`src/rtl/bvh_traverse_unit.sv`:
```
`default_nettype none
// ---------------------------------------------------------------------------
// bvh_traverse_unit : stack-based BVH walker that fetches nodes and emits hit leaves
// Revision: 1.0
// ---------------------------------------------------------------------------
module bvh_traverse_unit #(
  parameter int NODE_W      = 16,
  parameter int PRIM_IDX_W  = 16,
  parameter int PRIM_CNT_W  = 8,
  parameter int STACK_DEPTH = 16
) (
  input  logic                  clk,
  input  logic                  reset,
  input  logic                  start,
  input  logic                  abort,
  output logic                  node_req,
  output logic [NODE_W-1:0]     node_addr,
  input  logic                  node_valid,
  input  logic                  node_hit,
  input  logic [NODE_W-1:0]     child_idx  [2],
  input  logic                  child_hit  [2],
  input  logic [PRIM_IDX_W-1:0] leaf_start [2],
  input  logic [PRIM_CNT_W-1:0] leaf_num   [2],
  output logic                  leaf_valid,
  input  logic                  leaf_ready,
  output logic [PRIM_IDX_W-1:0] out_start,
  output logic [PRIM_CNT_W-1:0] out_num,
  output logic                  busy,
  output logic                  done,
  output logic                  overflow,
  output logic [15:0]           nodes_visited
);

  localparam int SP_W  = $clog2(STACK_DEPTH + 1);
  localparam int IDX_W = (STACK_DEPTH > 1) ? $clog2(STACK_DEPTH) : 1;
  localparam logic [SP_W-1:0] DEPTH    = SP_W'(STACK_DEPTH);
  localparam logic [SP_W-1:0] DEPTH_M1 = SP_W'(STACK_DEPTH - 1);

  localparam logic [2:0] S_IDLE  = 3'd0;
  localparam logic [2:0] S_FETCH = 3'd1;
  localparam logic [2:0] S_WAIT  = 3'd2;
  localparam logic [2:0] S_EMIT0 = 3'd3;
  localparam logic [2:0] S_EMIT1 = 3'd4;
  localparam logic [2:0] S_POP   = 3'd5;
  localparam logic [2:0] S_DONE  = 3'd6;

  logic [2:0]            state;
  logic [2:0]            state_nx;
  logic [SP_W-1:0]       sp;
  logic [NODE_W-1:0]     cur;
  logic [NODE_W-1:0]     stack [STACK_DEPTH];
  logic [1:0]            emit_ok;
  logic [PRIM_IDX_W-1:0] lstart [2];
  logic [PRIM_CNT_W-1:0] lnum   [2];

  logic              accept;
  logic              push0;
  logic              push1;
  logic              room1;
  logic              room2;
  logic              wr_a;
  logic              wr_b;
  logic              drop;
  logic [NODE_W-1:0] wr_a_data;

  assign accept = (state == S_WAIT) && node_valid && !abort;
  assign push1  = accept && node_hit && !child_idx[1][NODE_W-1];
  assign push0  = accept && node_hit && !child_idx[0][NODE_W-1];
  assign room1  = (sp < DEPTH);
  assign room2  = (sp < DEPTH_M1);

  // child[1] lands first so child[0] sits on top; child[1] wins the last free slot
  always_comb begin
    wr_a      = 1'b0;
    wr_b      = 1'b0;
    drop      = 1'b0;
    wr_a_data = child_idx[1];
    if (push1) begin
      if (room1) begin
        wr_a = 1'b1;
        if (push0) begin
          if (room2) wr_b = 1'b1;
          else       drop = 1'b1;
        end
      end else begin
        drop = 1'b1;
      end
    end else if (push0) begin
      wr_a_data = child_idx[0];
      if (room1) wr_a = 1'b1;
      else       drop = 1'b1;
    end
  end

  always_ff @(posedge clk) begin
    if (wr_a) stack[IDX_W'(sp)] <= wr_a_data;
    if (wr_b) stack[IDX_W'(sp + SP_W'(1))] <= child_idx[0];
  end

  always_ff @(posedge clk) begin
    if (reset) state <= S_IDLE;
    else       state <= state_nx;
  end

  always_comb begin
    state_nx = state;
    case (state)
      S_IDLE, S_DONE: if (start) state_nx = S_FETCH;
      S_FETCH:        state_nx = S_WAIT;
      S_WAIT:         if (node_valid) state_nx = node_hit ? S_EMIT0 : S_POP;
      S_EMIT0:        if (!emit_ok[0] || leaf_ready) state_nx = S_EMIT1;
      S_EMIT1:        if (!emit_ok[1] || leaf_ready) state_nx = S_POP;
      S_POP:          state_nx = (sp == '0) ? S_DONE : S_FETCH;
      default:        state_nx = S_IDLE;
    endcase
    if (abort) state_nx = S_IDLE;
  end

  always_ff @(posedge clk) begin
    if (reset) begin
      sp            <= '0;
      cur           <= '0;
      overflow      <= 1'b0;
      nodes_visited <= '0;
      emit_ok       <= '0;
    end else if (abort) begin
      sp      <= '0;
      emit_ok <= '0;
    end else begin
      case (state)
        S_IDLE, S_DONE: begin
          if (start) begin
            sp            <= '0;
            cur           <= '0;
            overflow      <= 1'b0;
            nodes_visited <= '0;
          end
        end
        S_FETCH: begin
          if (nodes_visited != 16'hFFFF) nodes_visited <= nodes_visited + 16'd1;
        end
        S_WAIT: begin
          if (node_valid) begin
            for (int i = 0; i < 2; i++) begin
              emit_ok[i] <= child_idx[i][NODE_W-1] && child_hit[i] && (leaf_num[i] != '0);
              lstart[i]  <= leaf_start[i];
              lnum[i]    <= leaf_num[i];
            end
            sp <= sp + SP_W'(wr_a) + SP_W'(wr_b);
            if (drop) overflow <= 1'b1;
          end
        end
        S_POP: begin
          if (sp != '0) begin
            sp  <= sp - SP_W'(1);
            cur <= stack[IDX_W'(sp - SP_W'(1))];
          end
        end
        default: ;
      endcase
    end
  end

  always_comb begin
    node_req   = (state == S_FETCH);
    node_addr  = node_req ? cur : '0;
    busy       = (state == S_FETCH) || (state == S_WAIT) || (state == S_EMIT0) ||
                 (state == S_EMIT1) || (state == S_POP);
    done       = (state == S_DONE);
    leaf_valid = 1'b0;
    out_start  = '0;
    out_num    = '0;
    if (state == S_EMIT0 && emit_ok[0]) begin
      leaf_valid = 1'b1;
      out_start  = lstart[0];
      out_num    = lnum[0];
    end else if (state == S_EMIT1 && emit_ok[1]) begin
      leaf_valid = 1'b1;
      out_start  = lstart[1];
      out_num    = lnum[1];
    end
  end

endmodule
`default_nettype wire

```
`config.mk`:
```
export PLATFORM = asap7
export DESIGN_NAME = bvh_traverse_unit
export DESIGN_NICKNAME = d
export VERILOG_FILES = /design/src/rtl/bvh_traverse_unit.sv
export SDC_FILE = /design/constraint.sdc
export NUM_CORES = 1
export LEC_CHECK = 0
export CORE_MARGIN = 1.5
export CORE_UTILIZATION = 38
export CORNER = BC
export DETAILED_ROUTE_END_ITERATION = 8
export DONT_BUFFER_PORTS = 1
export PLACE_DENSITY_LB_ADDON = 0.3
export SYNTH_ARGS = -nofsm -noshare
export SYNTH_HDL_FRONTEND = slang
export SYNTH_SLANG_ARGS = --single-unit
export TNS_END_PERCENT = 10
```
`constraint.sdc`:
```
# times in ps, capacitances in fF
create_clock -name clk -period 317 [get_ports clk]
set_input_delay 63.4 -clock clk [delete_from_list [all_inputs] [get_ports clk]]
set_output_delay 63.4 -clock clk [all_outputs]
set_load 5 [all_outputs]
```
; ---- After elaboration in Yosys (flattened, before gate mapping)
; Memories as Yosys holds them, arrays and structs flattened.
; Cells that the tools add are included.
[word_totals]
memories = 3
mem_bits_ro = 0
output_inout_bits = 61
ram_bits = 304
regBits = 43
latch_bits = 0
[op_classes]
n_bitwise = 1
n_reduce_logical = 39
order_cmp = 2
n_shift = 0
n_div = 0
n_mul = 0
eq_ne = 14
add_sub_neg = 5
mux = 51
[memory_table]
columns = memory, words, width, rd, rd_ports_with_merged_regs, wr, line_no
row1 = stack, 16, 16, 1, 0, 2, 51  ; logic [NODE_W-1:0] stack [STACK_DEPTH];
row2 = lstart, 2, 16, 2, 0, 2, 53  ; logic [PRIM_IDX_W-1:0] lstart [2];
row3 = lnum, 2, 8, 2, 0, 2, 54  ; logic [PRIM_CNT_W-1:0] lnum [2];
[ops]
columns = cell, count
row1 = $mux 16, 8
row2 = $pmux 16 s2, 2
row3 = $mux 1, 27
row4 = $mux 3, 6
row5 = $pmux 3 s6, 1
row6 = $add 16x1->16 const B, 1
row7 = $mux 8, 2
row8 = $ne 16x16->1 const B, 1
row9 = $reduce_and 4->1, 4
row10 = $reduce_bool 8->1, 2
row11 = $mux 5, 3
row12 = $pmux 5 s3, 1
row13 = $ne 2x2->1 const B, 6
row14 = $logic_and 1x1->1, 11
row15 = $add 5x1->5, 2
row16 = $eq 3x3->1 const B, 3
row17 = $eq 3x2->1 const B, 2
row18 = $logic_or 1x1->1, 6
row19 = $reduce_bool 2->1, 3
row20 = $logic_not 1->1, 5
row21 = $logic_not 5->1, 1
row22 = $lt 5x4->1 const B, 1
row23 = $lt 5x5->1 const B, 1
row24 = $reduce_and 5->1, 1
row25 = other kinds (11), 12

; ---- Depth between registers and ports, before layout
; Gate-level depths: netlist of the first run.
[logic_depth]
ltp_word = 11
depth_mapped = 9
ltp_nobuf = 6

; ---- Least setup slack after synthesis of the first run
; No wires, ideal clock.
[synth_path]
kind = register to output
from = register state[0]
to = output port out_num[3]
path_stages_with_launch = 7
path_buffers = 3
arrival_time_ps = 186.1
slack_ps = 67.5
required_time_ps = 253.6
cell_sequence = DFFHQNx1 > BUFx3 > NAND2x1 > OR3x1 > BUFx2 > BUFx2 > OAI22x1
[synth_via]
elab_chain_cells = 4
[synth_lines]
columns = element, line_no
row1 = "start, declared", 47  ; logic [2:0] state;
row2 = "start signal, assigned", 102  ; else state <= state_nx;
row3 = $eq 3x3->1, 177  ; end else if (state == S_EMIT1 && emit_ok[1]) begin
row4 = $logic_and 1x1->1, 177
row5 = $mux 8, 177
row6 = $mux 8 *, 173  ; if (state == S_EMIT0 && emit_ok[0]) begin
row7 = "end, declared", 27  ; output logic [PRIM_CNT_W-1:0] out_num,
; Mark *: on every way between the ends. The rest lies on a longest branch, timed or not.

; ---- Worst setup path after layout of the first run
[layout_path]
from = register state[1]
to = output port out_start[11]
[layout_via]
elab_chain_cells = 4
[layout_lines]
columns = element, line_no
row1 = $eq 3x3->1, 177
row2 = $logic_and 1x1->1, 177
row3 = $mux 16, 177
row4 = $mux 16 *, 173
row5 = "end, declared", 26  ; output logic [PRIM_IDX_W-1:0] out_start,
; Marks and branches as above.

==> flow_summary.yaml, run 1 <==
outcome:
  outcome: "finished clean"
critical_path:
  slowest_delay_ps: 41
  cp_slowest_cell: "DFFHQNx1"
  cp-end-kind: "primary output"
  setup.worst_path.start_class: "flip-flop"
  crit_fanout: 26
  path_cells: "BUFx4f, OR4x1, BUFx5, OAI22x1, BUFx3"
  worst_path_dominant_cell_family: "buffers and inverters"
  required_ps: 254
  crit_buf_inv: 3
  crit_type: "reg2out"
  worstPathArrival_ps: 244
sta:
  fin_tns_setup_ps: 0
  layout_min_cycle_time_ps: 306.9
  rsz0062_at_grt: "false"
  skew_ps: 9.593
  relSlewSlack_pct: 58.59
  finalHoldViolations: 0
  slew_violations: 0
  finalSetupViolCount: 0
  fin_crit_sh_pct: 96.82
  tightest_slew_ps: 132.5
  fmax_mhz: 3258
pwr:
  p_per_area_mw_per_mm2: 13290
  vdd_ir_drop_max_uv: 6994
  p_leak_nw: 185.4
  p_total_mw: 3.620
cells_and_area:
  drive_gt1_share_pct: 24.93
  insertedDiodeCount: 0
  multi_input_area_sq_um: 129.6
  final_common_cell: "DFFHQNx1"
  nets: 2117
  register_area_sq_um: 101.2
  stdcell_area_sq_um: 272.3
  final_cell_mix: "DFFHQNx1, INVx1, AO21x1"
  fillCellCount: 3222
  area_growth_pct: 5.455
  finalNonFillerCells: 2279
logic_synthesis:
  synth.net_count: 2118
  avgSynthCellArea_sq_um: 0.1273
  ys.flop_type: "DFFHQNx1"
  synthAdderAreaFrac_pct: 0.05082
  synth_compound_area_share_pct: 32.75
  synth_simple_gate_area_share_pct: 16.82
  synth_comb_area_leader: "compound AO/OA/AOI/OAI gates"
  yosysSeqAreaShare_pct: 39.18
  ys_ff_latch: 347
  async_flop_share_pct: 0
  synthCells: 2029
  yosysWarnings: 1
  synth_cell_types: 45
  synth-xor-area-share_pct: 0.5590
  syn_area_sq_um: 258.2
run:
  cap_violations: 0
clock_network:
  h-tree-depth: 1
  cts_buffers: 20
  clk_path_buf_depth: 3
  clk_pin_slew_ps: 18
  cts_tree: "done"
  cts_sinks: 347
  root_buffer: "BUFx8"
  insertion_delay_ps: 71
routing:
  first_pass_iters: 6
  m2Wirelength_mm: 2.743
  wl_m3_mm: 3.550
  m4_length_um: 921
  via_per_inst: 8.864
  ant_nets: 0
  post-route-drc-count: 0
  dr.first_iter.drc_count: 581
  wire_per_inst_um: 3.265
  vias: 20200
  drt_wl_total_mm: 7.442
placement:
  gp_congestion: 0.5963
  port_buffers: 0
  place_area_sq_um: 257.1
  placed_cells_incl_taps: 2154
  hpwl_mm: 4.836
floorplan:
  initial_core_util_pct: 38.28
  die_x_um: 29.07
  ios: 150
  die_h_um: 29.07
  core_area_sq_um: 674.6
  num_rows: 96
  die-area_sq_um: 844.9
global_route:
  grt_use_total_pct: 10.15
  grt_start_max_net_pins: 58
  grt_pass1_vias: 17360
  grt_pass1_wl_mm: 10.63
  grt_overflow_total: 0
worst_hold_path:
  holdCritPathClass: "in2reg"
==> cell families (layout without fill, tap and decap cells) <==
kind of cell	Yosys count	after routing
flops	347	347
compound gates	750	750
simple gates	463	463
buf+inv	459	468
xor+xnor	9	9
fa+ha+maj	1	1
==> what timing repair did <==
item,in CTS,in global routing
hold buffers,88,2
setup endpoints to repair,25,13
hold endpoints to repair,66,2
setup buffers,1,2
resized for setup,9,2
==> power by group <==
part | leakage, nW | internal (mW) | switching (mW)
clock | 8.11 | 0.714 | 0.604
combinational | 123 | 0.215 | 0.185
sequential | 54.0 | 1.82 | 0.0849
==> synthesized netlist by cell type (2+ instances only) <==
library cell | instances | area share, %
AO32x1 | 124 | 5.6
AND3x2 | 11 | 0.43
AND5x1 | 14 | 0.63
AOI22x1 | 3 | 0.17
BUFx6f | 17 | 0.96
NOR2x1 | 103 | 3.5
AND2x2 | 40 | 1.4
NAND2x2 | 3 | 0.17
AOI21x1 | 9 | 0.41
BUFx4f | 2 | 0.090
OAI22x1 | 41 | 2.3
BUFx2 | 140 | 4.0
OR5x1 | 4 | 0.18
AO21x2 | 72 | 2.8
OR2x2 | 16 | 0.54
OA211x2 | 94 | 4.2
XNOR2x2 | 9 | 0.56
INVx2 | 2 | 0.045
OAI21x1 | 14 | 0.63
NAND2x1 | 115 | 3.9
OA21x2 | 44 | 1.7
OR4x1 | 9 | 0.36
NOR2x2 | 3 | 0.17
DFFHQNx1 | 347 | 39
AND4x1 | 27 | 1.1
NOR3x1 | 6 | 0.37
OR3x1 | 60 | 2.0
AND3x1 | 43 | 1.5
AO22x1 | 103 | 5.2
AND5x2 | 3 | 0.34
BUFx3 | 30 | 1.0
AO21x1 | 192 | 6.5
INVx1 | 266 | 4.5
AO221x1 | 52 | 2.9
==> flip-flops by register name (all words and copies together) (netlist names) <==
name / count
overflow: 1
cur: 16
state: 3
stack: 256
lstart: 32
nodes_visited: 16
emit_ok: 2
lnum: 16
sp: 5
==> metal layers <==
metal	vias to the layer above	share of wire (%)	GRT usage [%]
M7	-	0	0
M6	0	0.013	0
M5	2	3.0	1.869
M4	205	12	2.811
M3	1585	48	20.71
M2	11170	37	23.93
M1	7242	-	-
==> stage by stage <==
stage / hold WS (ps) / worst slack (ps) / utilization [%]
floorplan: 35.25 / 67.51 / -
global placement: 36.26 / 41.80 / 38.11
detailed placement: 36.68 / 40.12 / 38.11
CTS: 0.06223 / 5.259 / 40.31
global route: 0.6409 / 2.675 / 40.36
finish: 3.739 / 10.07 / 40.36
==> worst register-to-register path: cells and delay by family, from the launching register on <==
kind                   cells  stage delay, ps
AOI/OAI and AO/OA          3              59
buffers and inverters      3              77
DFF                        1              61
and+or+nand+nor            2              73
==> final cells by class <==
class / count / share of cell area [%]
Multi-Input combinational cell: 1223 / 47.59
Sequential cell: 347 / 37.18
Timing Repair Buffer: 166 / 5.247
Inverter: 270 / 4.374
Clock buffer: 29 / 2.929
Tap cell: 241 / 2.581
Clock inverter: 3 / 0.09638
==> worst paths after layout <==
kind / startpoint / to / slack (ps) / cells past startpoint
max: state[1] / out_start[11] / 10 / 5
min: child_idx[25] / stack[4][9] / 4 / 2
max reg2reg: sp[0] / cur[5] / 39 / 8
min reg2reg: overflow / overflow / 37 / 1
No activity file was read; power rests on OpenSTA's default activity.
==> run 2, diff against run 1 <==
Settings changed: CORE_UTILIZATION 38 to 64.
==> flow_summary.yaml, run 2 (same netlist as run 1, synthesis figures left out) <==
pwr:
  p_comb_share_pct: 12.4
  seqPwrFrac_pct: 51.7
  clkPwrFrac_pct: 35.9
  p_leak_nw: 187.8
  vdd_ir_drop_max_uv: 5635
  power.switching_mw: 0.9054
  p_total_mw: 3.688
  p_per_area_mw_per_mm2: 13400
  netSwitchingFraction_pct: 24.55
  intPower_mw: 2.783
sta:
  hold_ws_ps: 3.749
  rsz0062_at_grt: "true"
  relSlewSlack_pct: 28.43
  fin_tns_setup_ps: 0
  layout_min_cycle_time_ps: 313.2
  slew_violations: 0
  fin_crit_sh_pct: 98.81
  fmax_mhz: 3193
  finalHoldViolations: 0
  tightest_slew_ps: 229.0
  finalSetupViolCount: 0
  skew_ps: 6.975
  fin_ws_ps: 3.773
floorplan:
  num_rows: 73
  initial_core_util_pct: 65.40
  die_h_um: 23.09
  die_x_um: 23.09
  ios: 150
  core_area_sq_um: 394.9
  die-area_sq_um: 533.0
critical_path:
  cp-end-kind: "primary output"
  worstPathArrival_ps: 250
  setup.worst_path.start_class: "flip-flop"
  crit_fanout: 26
  required_ps: 254
  crit_type: "reg2out"
  slowest_delay_ps: 49
  path_cells: "INVx1, OR4x1, BUFx5, OAI22x1, BUFx3"
  cp_slowest_cell: "DFFHQNx2"
cells_and_area:
  drive_gt1_share_pct: 28.45
  multi_input_area_sq_um: 129.7
  largest_register_ffs: 256
  finalNonFillerCells: 2283
  final_cell_mix: "DFFHQNx1, INVx1, AO21x1"
  largest_register: "stack"
  fillCellCount: 1930
  nets: 2201
  final_common_cell: "DFFHQNx1"
  finalCoreUtilization_pct: 69.71
  register_area_sq_um: 101.2
  area_growth_pct: 6.600
  insertedDiodeCount: 0
  stdcell_area_sq_um: 275.3
  top_regs: "stack x256, lstart x32"
placement:
  place_area_sq_um: 253.8
  placed_cells_incl_taps: 2055
  gp_congestion: 0.6262
  hpwl_mm: 4.389
  port_buffers: 0
  dpl_worst_slack_ps: 36.73
routing:
  first_pass_iters: 4
  post-route-drc-count: 0
  via_per_inst: 9.250
  drt_wl_total_mm: 7.409
  vias: 21120
  wire_per_inst_um: 3.245
  dr.first_iter.drc_count: 728
  ant_nets: 0
clock_network:
  clk_path_buf_depth: 3
  h-tree-depth: 2
  root_buffer: "BUFx4"
  cts_tree: "done"
  cts_sinks: 347
  insertion_delay_ps: 78
  clk_pin_slew_ps: 12
  cts_buffers: 41
global_route:
  grt_pass1_wl_mm: 10.58
  grt_use_total_pct: 15.76
  grt_start_max_net_pins: 75
  grt_overflow_total: 0
  grt_pass1_vias: 18180
run:
  cap_violations: 0
outcome:
  outcome: "finished clean"
worst_hold_path:
  holdCritPathClass: "in2reg"
run 2: cell count changes in the layout (fill, tap and decap cells not counted), sizes merged:
cell and change:
BUF +99
run 2: path summary, 6_finish.rpt:
kind	to	cells after the start	slack, ps	startpoint
min	stack[4][8]	2	4	child_idx[24]
max	out_start[10]	5	4	state[2]
min reg2reg	stack[15][5]	1	37	stack[15][5]
max reg2reg	cur[14]	7	15	sp[1]
run 2: critical path, delay by kind of cell (launching register included):
family / cells / cell delay, ps
compound gates: 1 / 19
flops: 1 / 49
buf+inv: 3 / 66
simple gates: 1 / 26
run 2: routing by layer:
metal	up-vias	part of all wire, %	wire length (um)	GRT usage [%]
M5	27	4.6	341	4.699
M2	10940	29	2143	34.77
M3	2342	46	3400	30.65
M1	7425	-	-	-
M7	-	0	0	0
M4	380	20	1495	6.987
M6	2	0.38	28	0.2652
run 2: what timing repair did:
item | in CTS | in global routing
resized for setup | 5 | 2
hold buffers | 132 | 21
hold endpoints to repair | 124 | 28
setup endpoints to repair | 25 | 35
pin swaps | 0 | 1
setup buffers | 1 | 6
run 2: layout make-up:
type / instances / area share [%]
Multi-Input combinational cell: 1223 / 47.10
Timing Repair Buffer: 229 / 6.796
Tap cell: 146 / 1.547
Inverter: 270 / 4.327
Clock inverter: 3 / 0.07945
Sequential cell: 347 / 36.78
Clock buffer: 65 / 3.369
run 2: power groups by stage:
stage | logic, mW | clock network (mW) | registers, mW
2_1_floorplan | 0.313 | 0 | 1.95
3_5_place_dp | 0.319 | 0 | 1.96
4_1_cts | 0.430 | 1.31 | 1.91
3_3_place_gp | 0.316 | 0 | 1.96
6_report | 0.457 | 1.32 | 1.91
5_1_grt | 0.469 | 1.36 | 1.91
==> run 3, diff against run 2 <==
Settings changed: ABC_AREA from default to 1, GPL_ROUTABILITY_DRIVEN from default to 0.
==> flow_summary.yaml, run 3 <==
pwr:
  p_leak_nw: 209.1
  p_per_area_mw_per_mm2: 13980
  vdd_ir_drop_max_uv: 7322
critical_path:
  required_ps: 254
  worstPathArrival_ps: 249
  crit_type: "reg2out"
  setup.worst_path.start_class: "flip-flop"
  cp-end-kind: "primary output"
  crit_fanout: 12
cells_and_area:
  final_cell_mix: "INVx1, DFFHQNx1, OAI21x1"
  final_common_cell: "INVx1"
  stdcell_area_sq_um: 294.9
  finalCoreUtilization_pct: 69.13
  top_regs: "stack x256, lstart x32"
  largest_register: "stack"
  insertedDiodeCount: 0
  fillCellCount: 2048
  largest_register_ffs: 256
  nets: 2377
  area_growth_pct: 5.973
  drive_gt1_share_pct: 18.22
logic_synthesis:
  synth_area_leader_cell: "DFFHQNx1"
  yosysMostFrequentCell: "INVx1"
  synth.net_count: 2305
  synth_cell_types: 42
  yosysSeqAreaShare_pct: 36.36
  synth_top_area_share_pct: 36.36
  async_flop_share_pct: 0
  yosysWarnings: 1
  yosys-top-cells-area: "DFFHQNx1, OAI21x1, AOI22x1"
  syn_area_sq_um: 278.3
  synthCells: 2216
  synthTopCellsByCount: "INVx1, DFFHQNx1, OAI21x1, NAND2x1, AOI22x1"
  ys.flop_type: "DFFHQNx1"
  ys_ff_latch: 347
  avgSynthCellArea_sq_um: 0.1256
routing:
  first_pass_iters: 4
  wire_per_inst_um: 3.217
  vias: 21230
  via_per_inst: 8.620
  post-route-drc-count: 0
  drt_wl_total_mm: 7.923
  dr.first_iter.drc_count: 422
  ant_nets: 0
sta:
  finalSetupViolCount: 0
  skew_ps: 4.104
  layout_min_cycle_time_ps: 312.2
  finalHoldViolations: 0
  relSlewSlack_pct: 59.88
  slew_violations: 0
  tightest_slew_ps: 128.4
  fin_crit_sh_pct: 98.48
  fmax_mhz: 3203
  fin_tns_setup_ps: 0
placement:
  hpwl_mm: 5.268
  place_area_sq_um: 276.3
  port_buffers: 0
floorplan:
  die_x_um: 23.85
  initial_core_util_pct: 65.23
  die-area_sq_um: 568.9
  num_rows: 76
  die_h_um: 23.85
  core_area_sq_um: 426.6
  ios: 150
clock_network:
  cts_sinks: 347
  insertion_delay_ps: 75
  h-tree-depth: 2
  clk_pin_slew_ps: 12
  cts_tree: "done"
  root_buffer: "BUFx4"
  cts_buffers: 40
  clk_path_buf_depth: 3
global_route:
  grt_overflow_total: 0
  grt_use_total_pct: 15.93
  grt_pass1_wl_mm: 11.10
  grt_start_max_net_pins: 42
  grt_pass1_vias: 18040
outcome:
  outcome: "finished clean"
run:
  cap_violations: 0
worst_hold_path:
  holdCritPathClass: "in2reg"
## run 3: cell count changes after synthesis, sizes merged, moves of 85 or more
cell | before | now
AO21 | 264 | 132
AO22 | 103 | 18
AO32 | 124 | 25
AOI22 | 3 | 205
INV | 270 | 393
NAND2 | 118 | 243
OAI21 | 14 | 265
## run 3: final timing paths
path                       from             to  slack (ps)  cells past startpoint
setup / recovery       state[0]     out_num[5]           5                      4
hold / removal    child_idx[27]   stack[4][11]           5                      3
setup reg to reg       state[2]   stack[6][10]           9                      9
hold reg to reg   stack[14][14]  stack[14][14]          35                      1
## run 3: area by class of cell
class	count	area (sq um)	share of cell area, %
Multi-Input combinational cell	1323	146.7	49.76
Sequential cell	347	101.2	34.32
Inverter	393	17.79	6.032
Timing Repair Buffer	182	15.25	5.172
Clock buffer	65	9.433	3.199
Tap cell	152	4.432	1.503
Timing Repair inverter	1	0.05832	0.01978
## run 3: kinds of logic (layout without fill, tap and decap cells)
kind of cell / after synthesis / in the layout / share of synthesized area (%)
buffers and inverters: 547 / 641 / 11.08
AO/OA/AOI/OAI: 791 / 791 / 34.64
AND/OR/NAND/NOR: 525 / 526 / 17.57
XOR/XNOR: 6 / 6 / 0.3458
flip-flops: 347 / 347 / 36.36
## run 3: where the power goes
group          switching [mW]  internal (mW)  total (mW)
combinational           0.469          0.332       0.801
clock                   0.603          0.728        1.33
sequential              0.105           1.89        1.99
## run 3: metrics by stage
stage               std cells  power, mW  setup WS (ps)  hold WS (ps)
floorplan                2216      2.664          49.93         33.39
global placement         2278      2.717          14.99         34.28
detailed placement       2278      2.726          12.36         34.69
CTS                      2421      4.062         0.7644       0.02415
global route             2463      4.191         -1.253        0.5309
finish                   2463      4.121          4.804         4.948
## run 3: what timing repair did
| item | in CTS | in global routing |
|---|---|---|
| endpoints found under the setup margin | 39 | 35 |
| endpoints found under the hold margin | 264 | 40 |
| resized for setup | 8 | 6 |
| hold buffers | 78 | 40 |
| pin swaps | 0 | 1 |
| cloned | 0 | 2 |
| setup buffers | 0 | 0 |
## run 3: metal layers
layer  share of wire, %  GRT usage [%]  wire [um]
M7                    0              0          0
M4                   19          7.005       1493
M5                  2.9          2.772        228
M3                   48          32.40       3825
M6                    0              0          0
M2                   30          35.49       2375
## run 3: worst max-delay path, stage by stage (launching register included)
cell	delay, ps
DFFHQNx1	44
BUFx3	24
OR4x2	43
INVx2	22
AO32x1	37
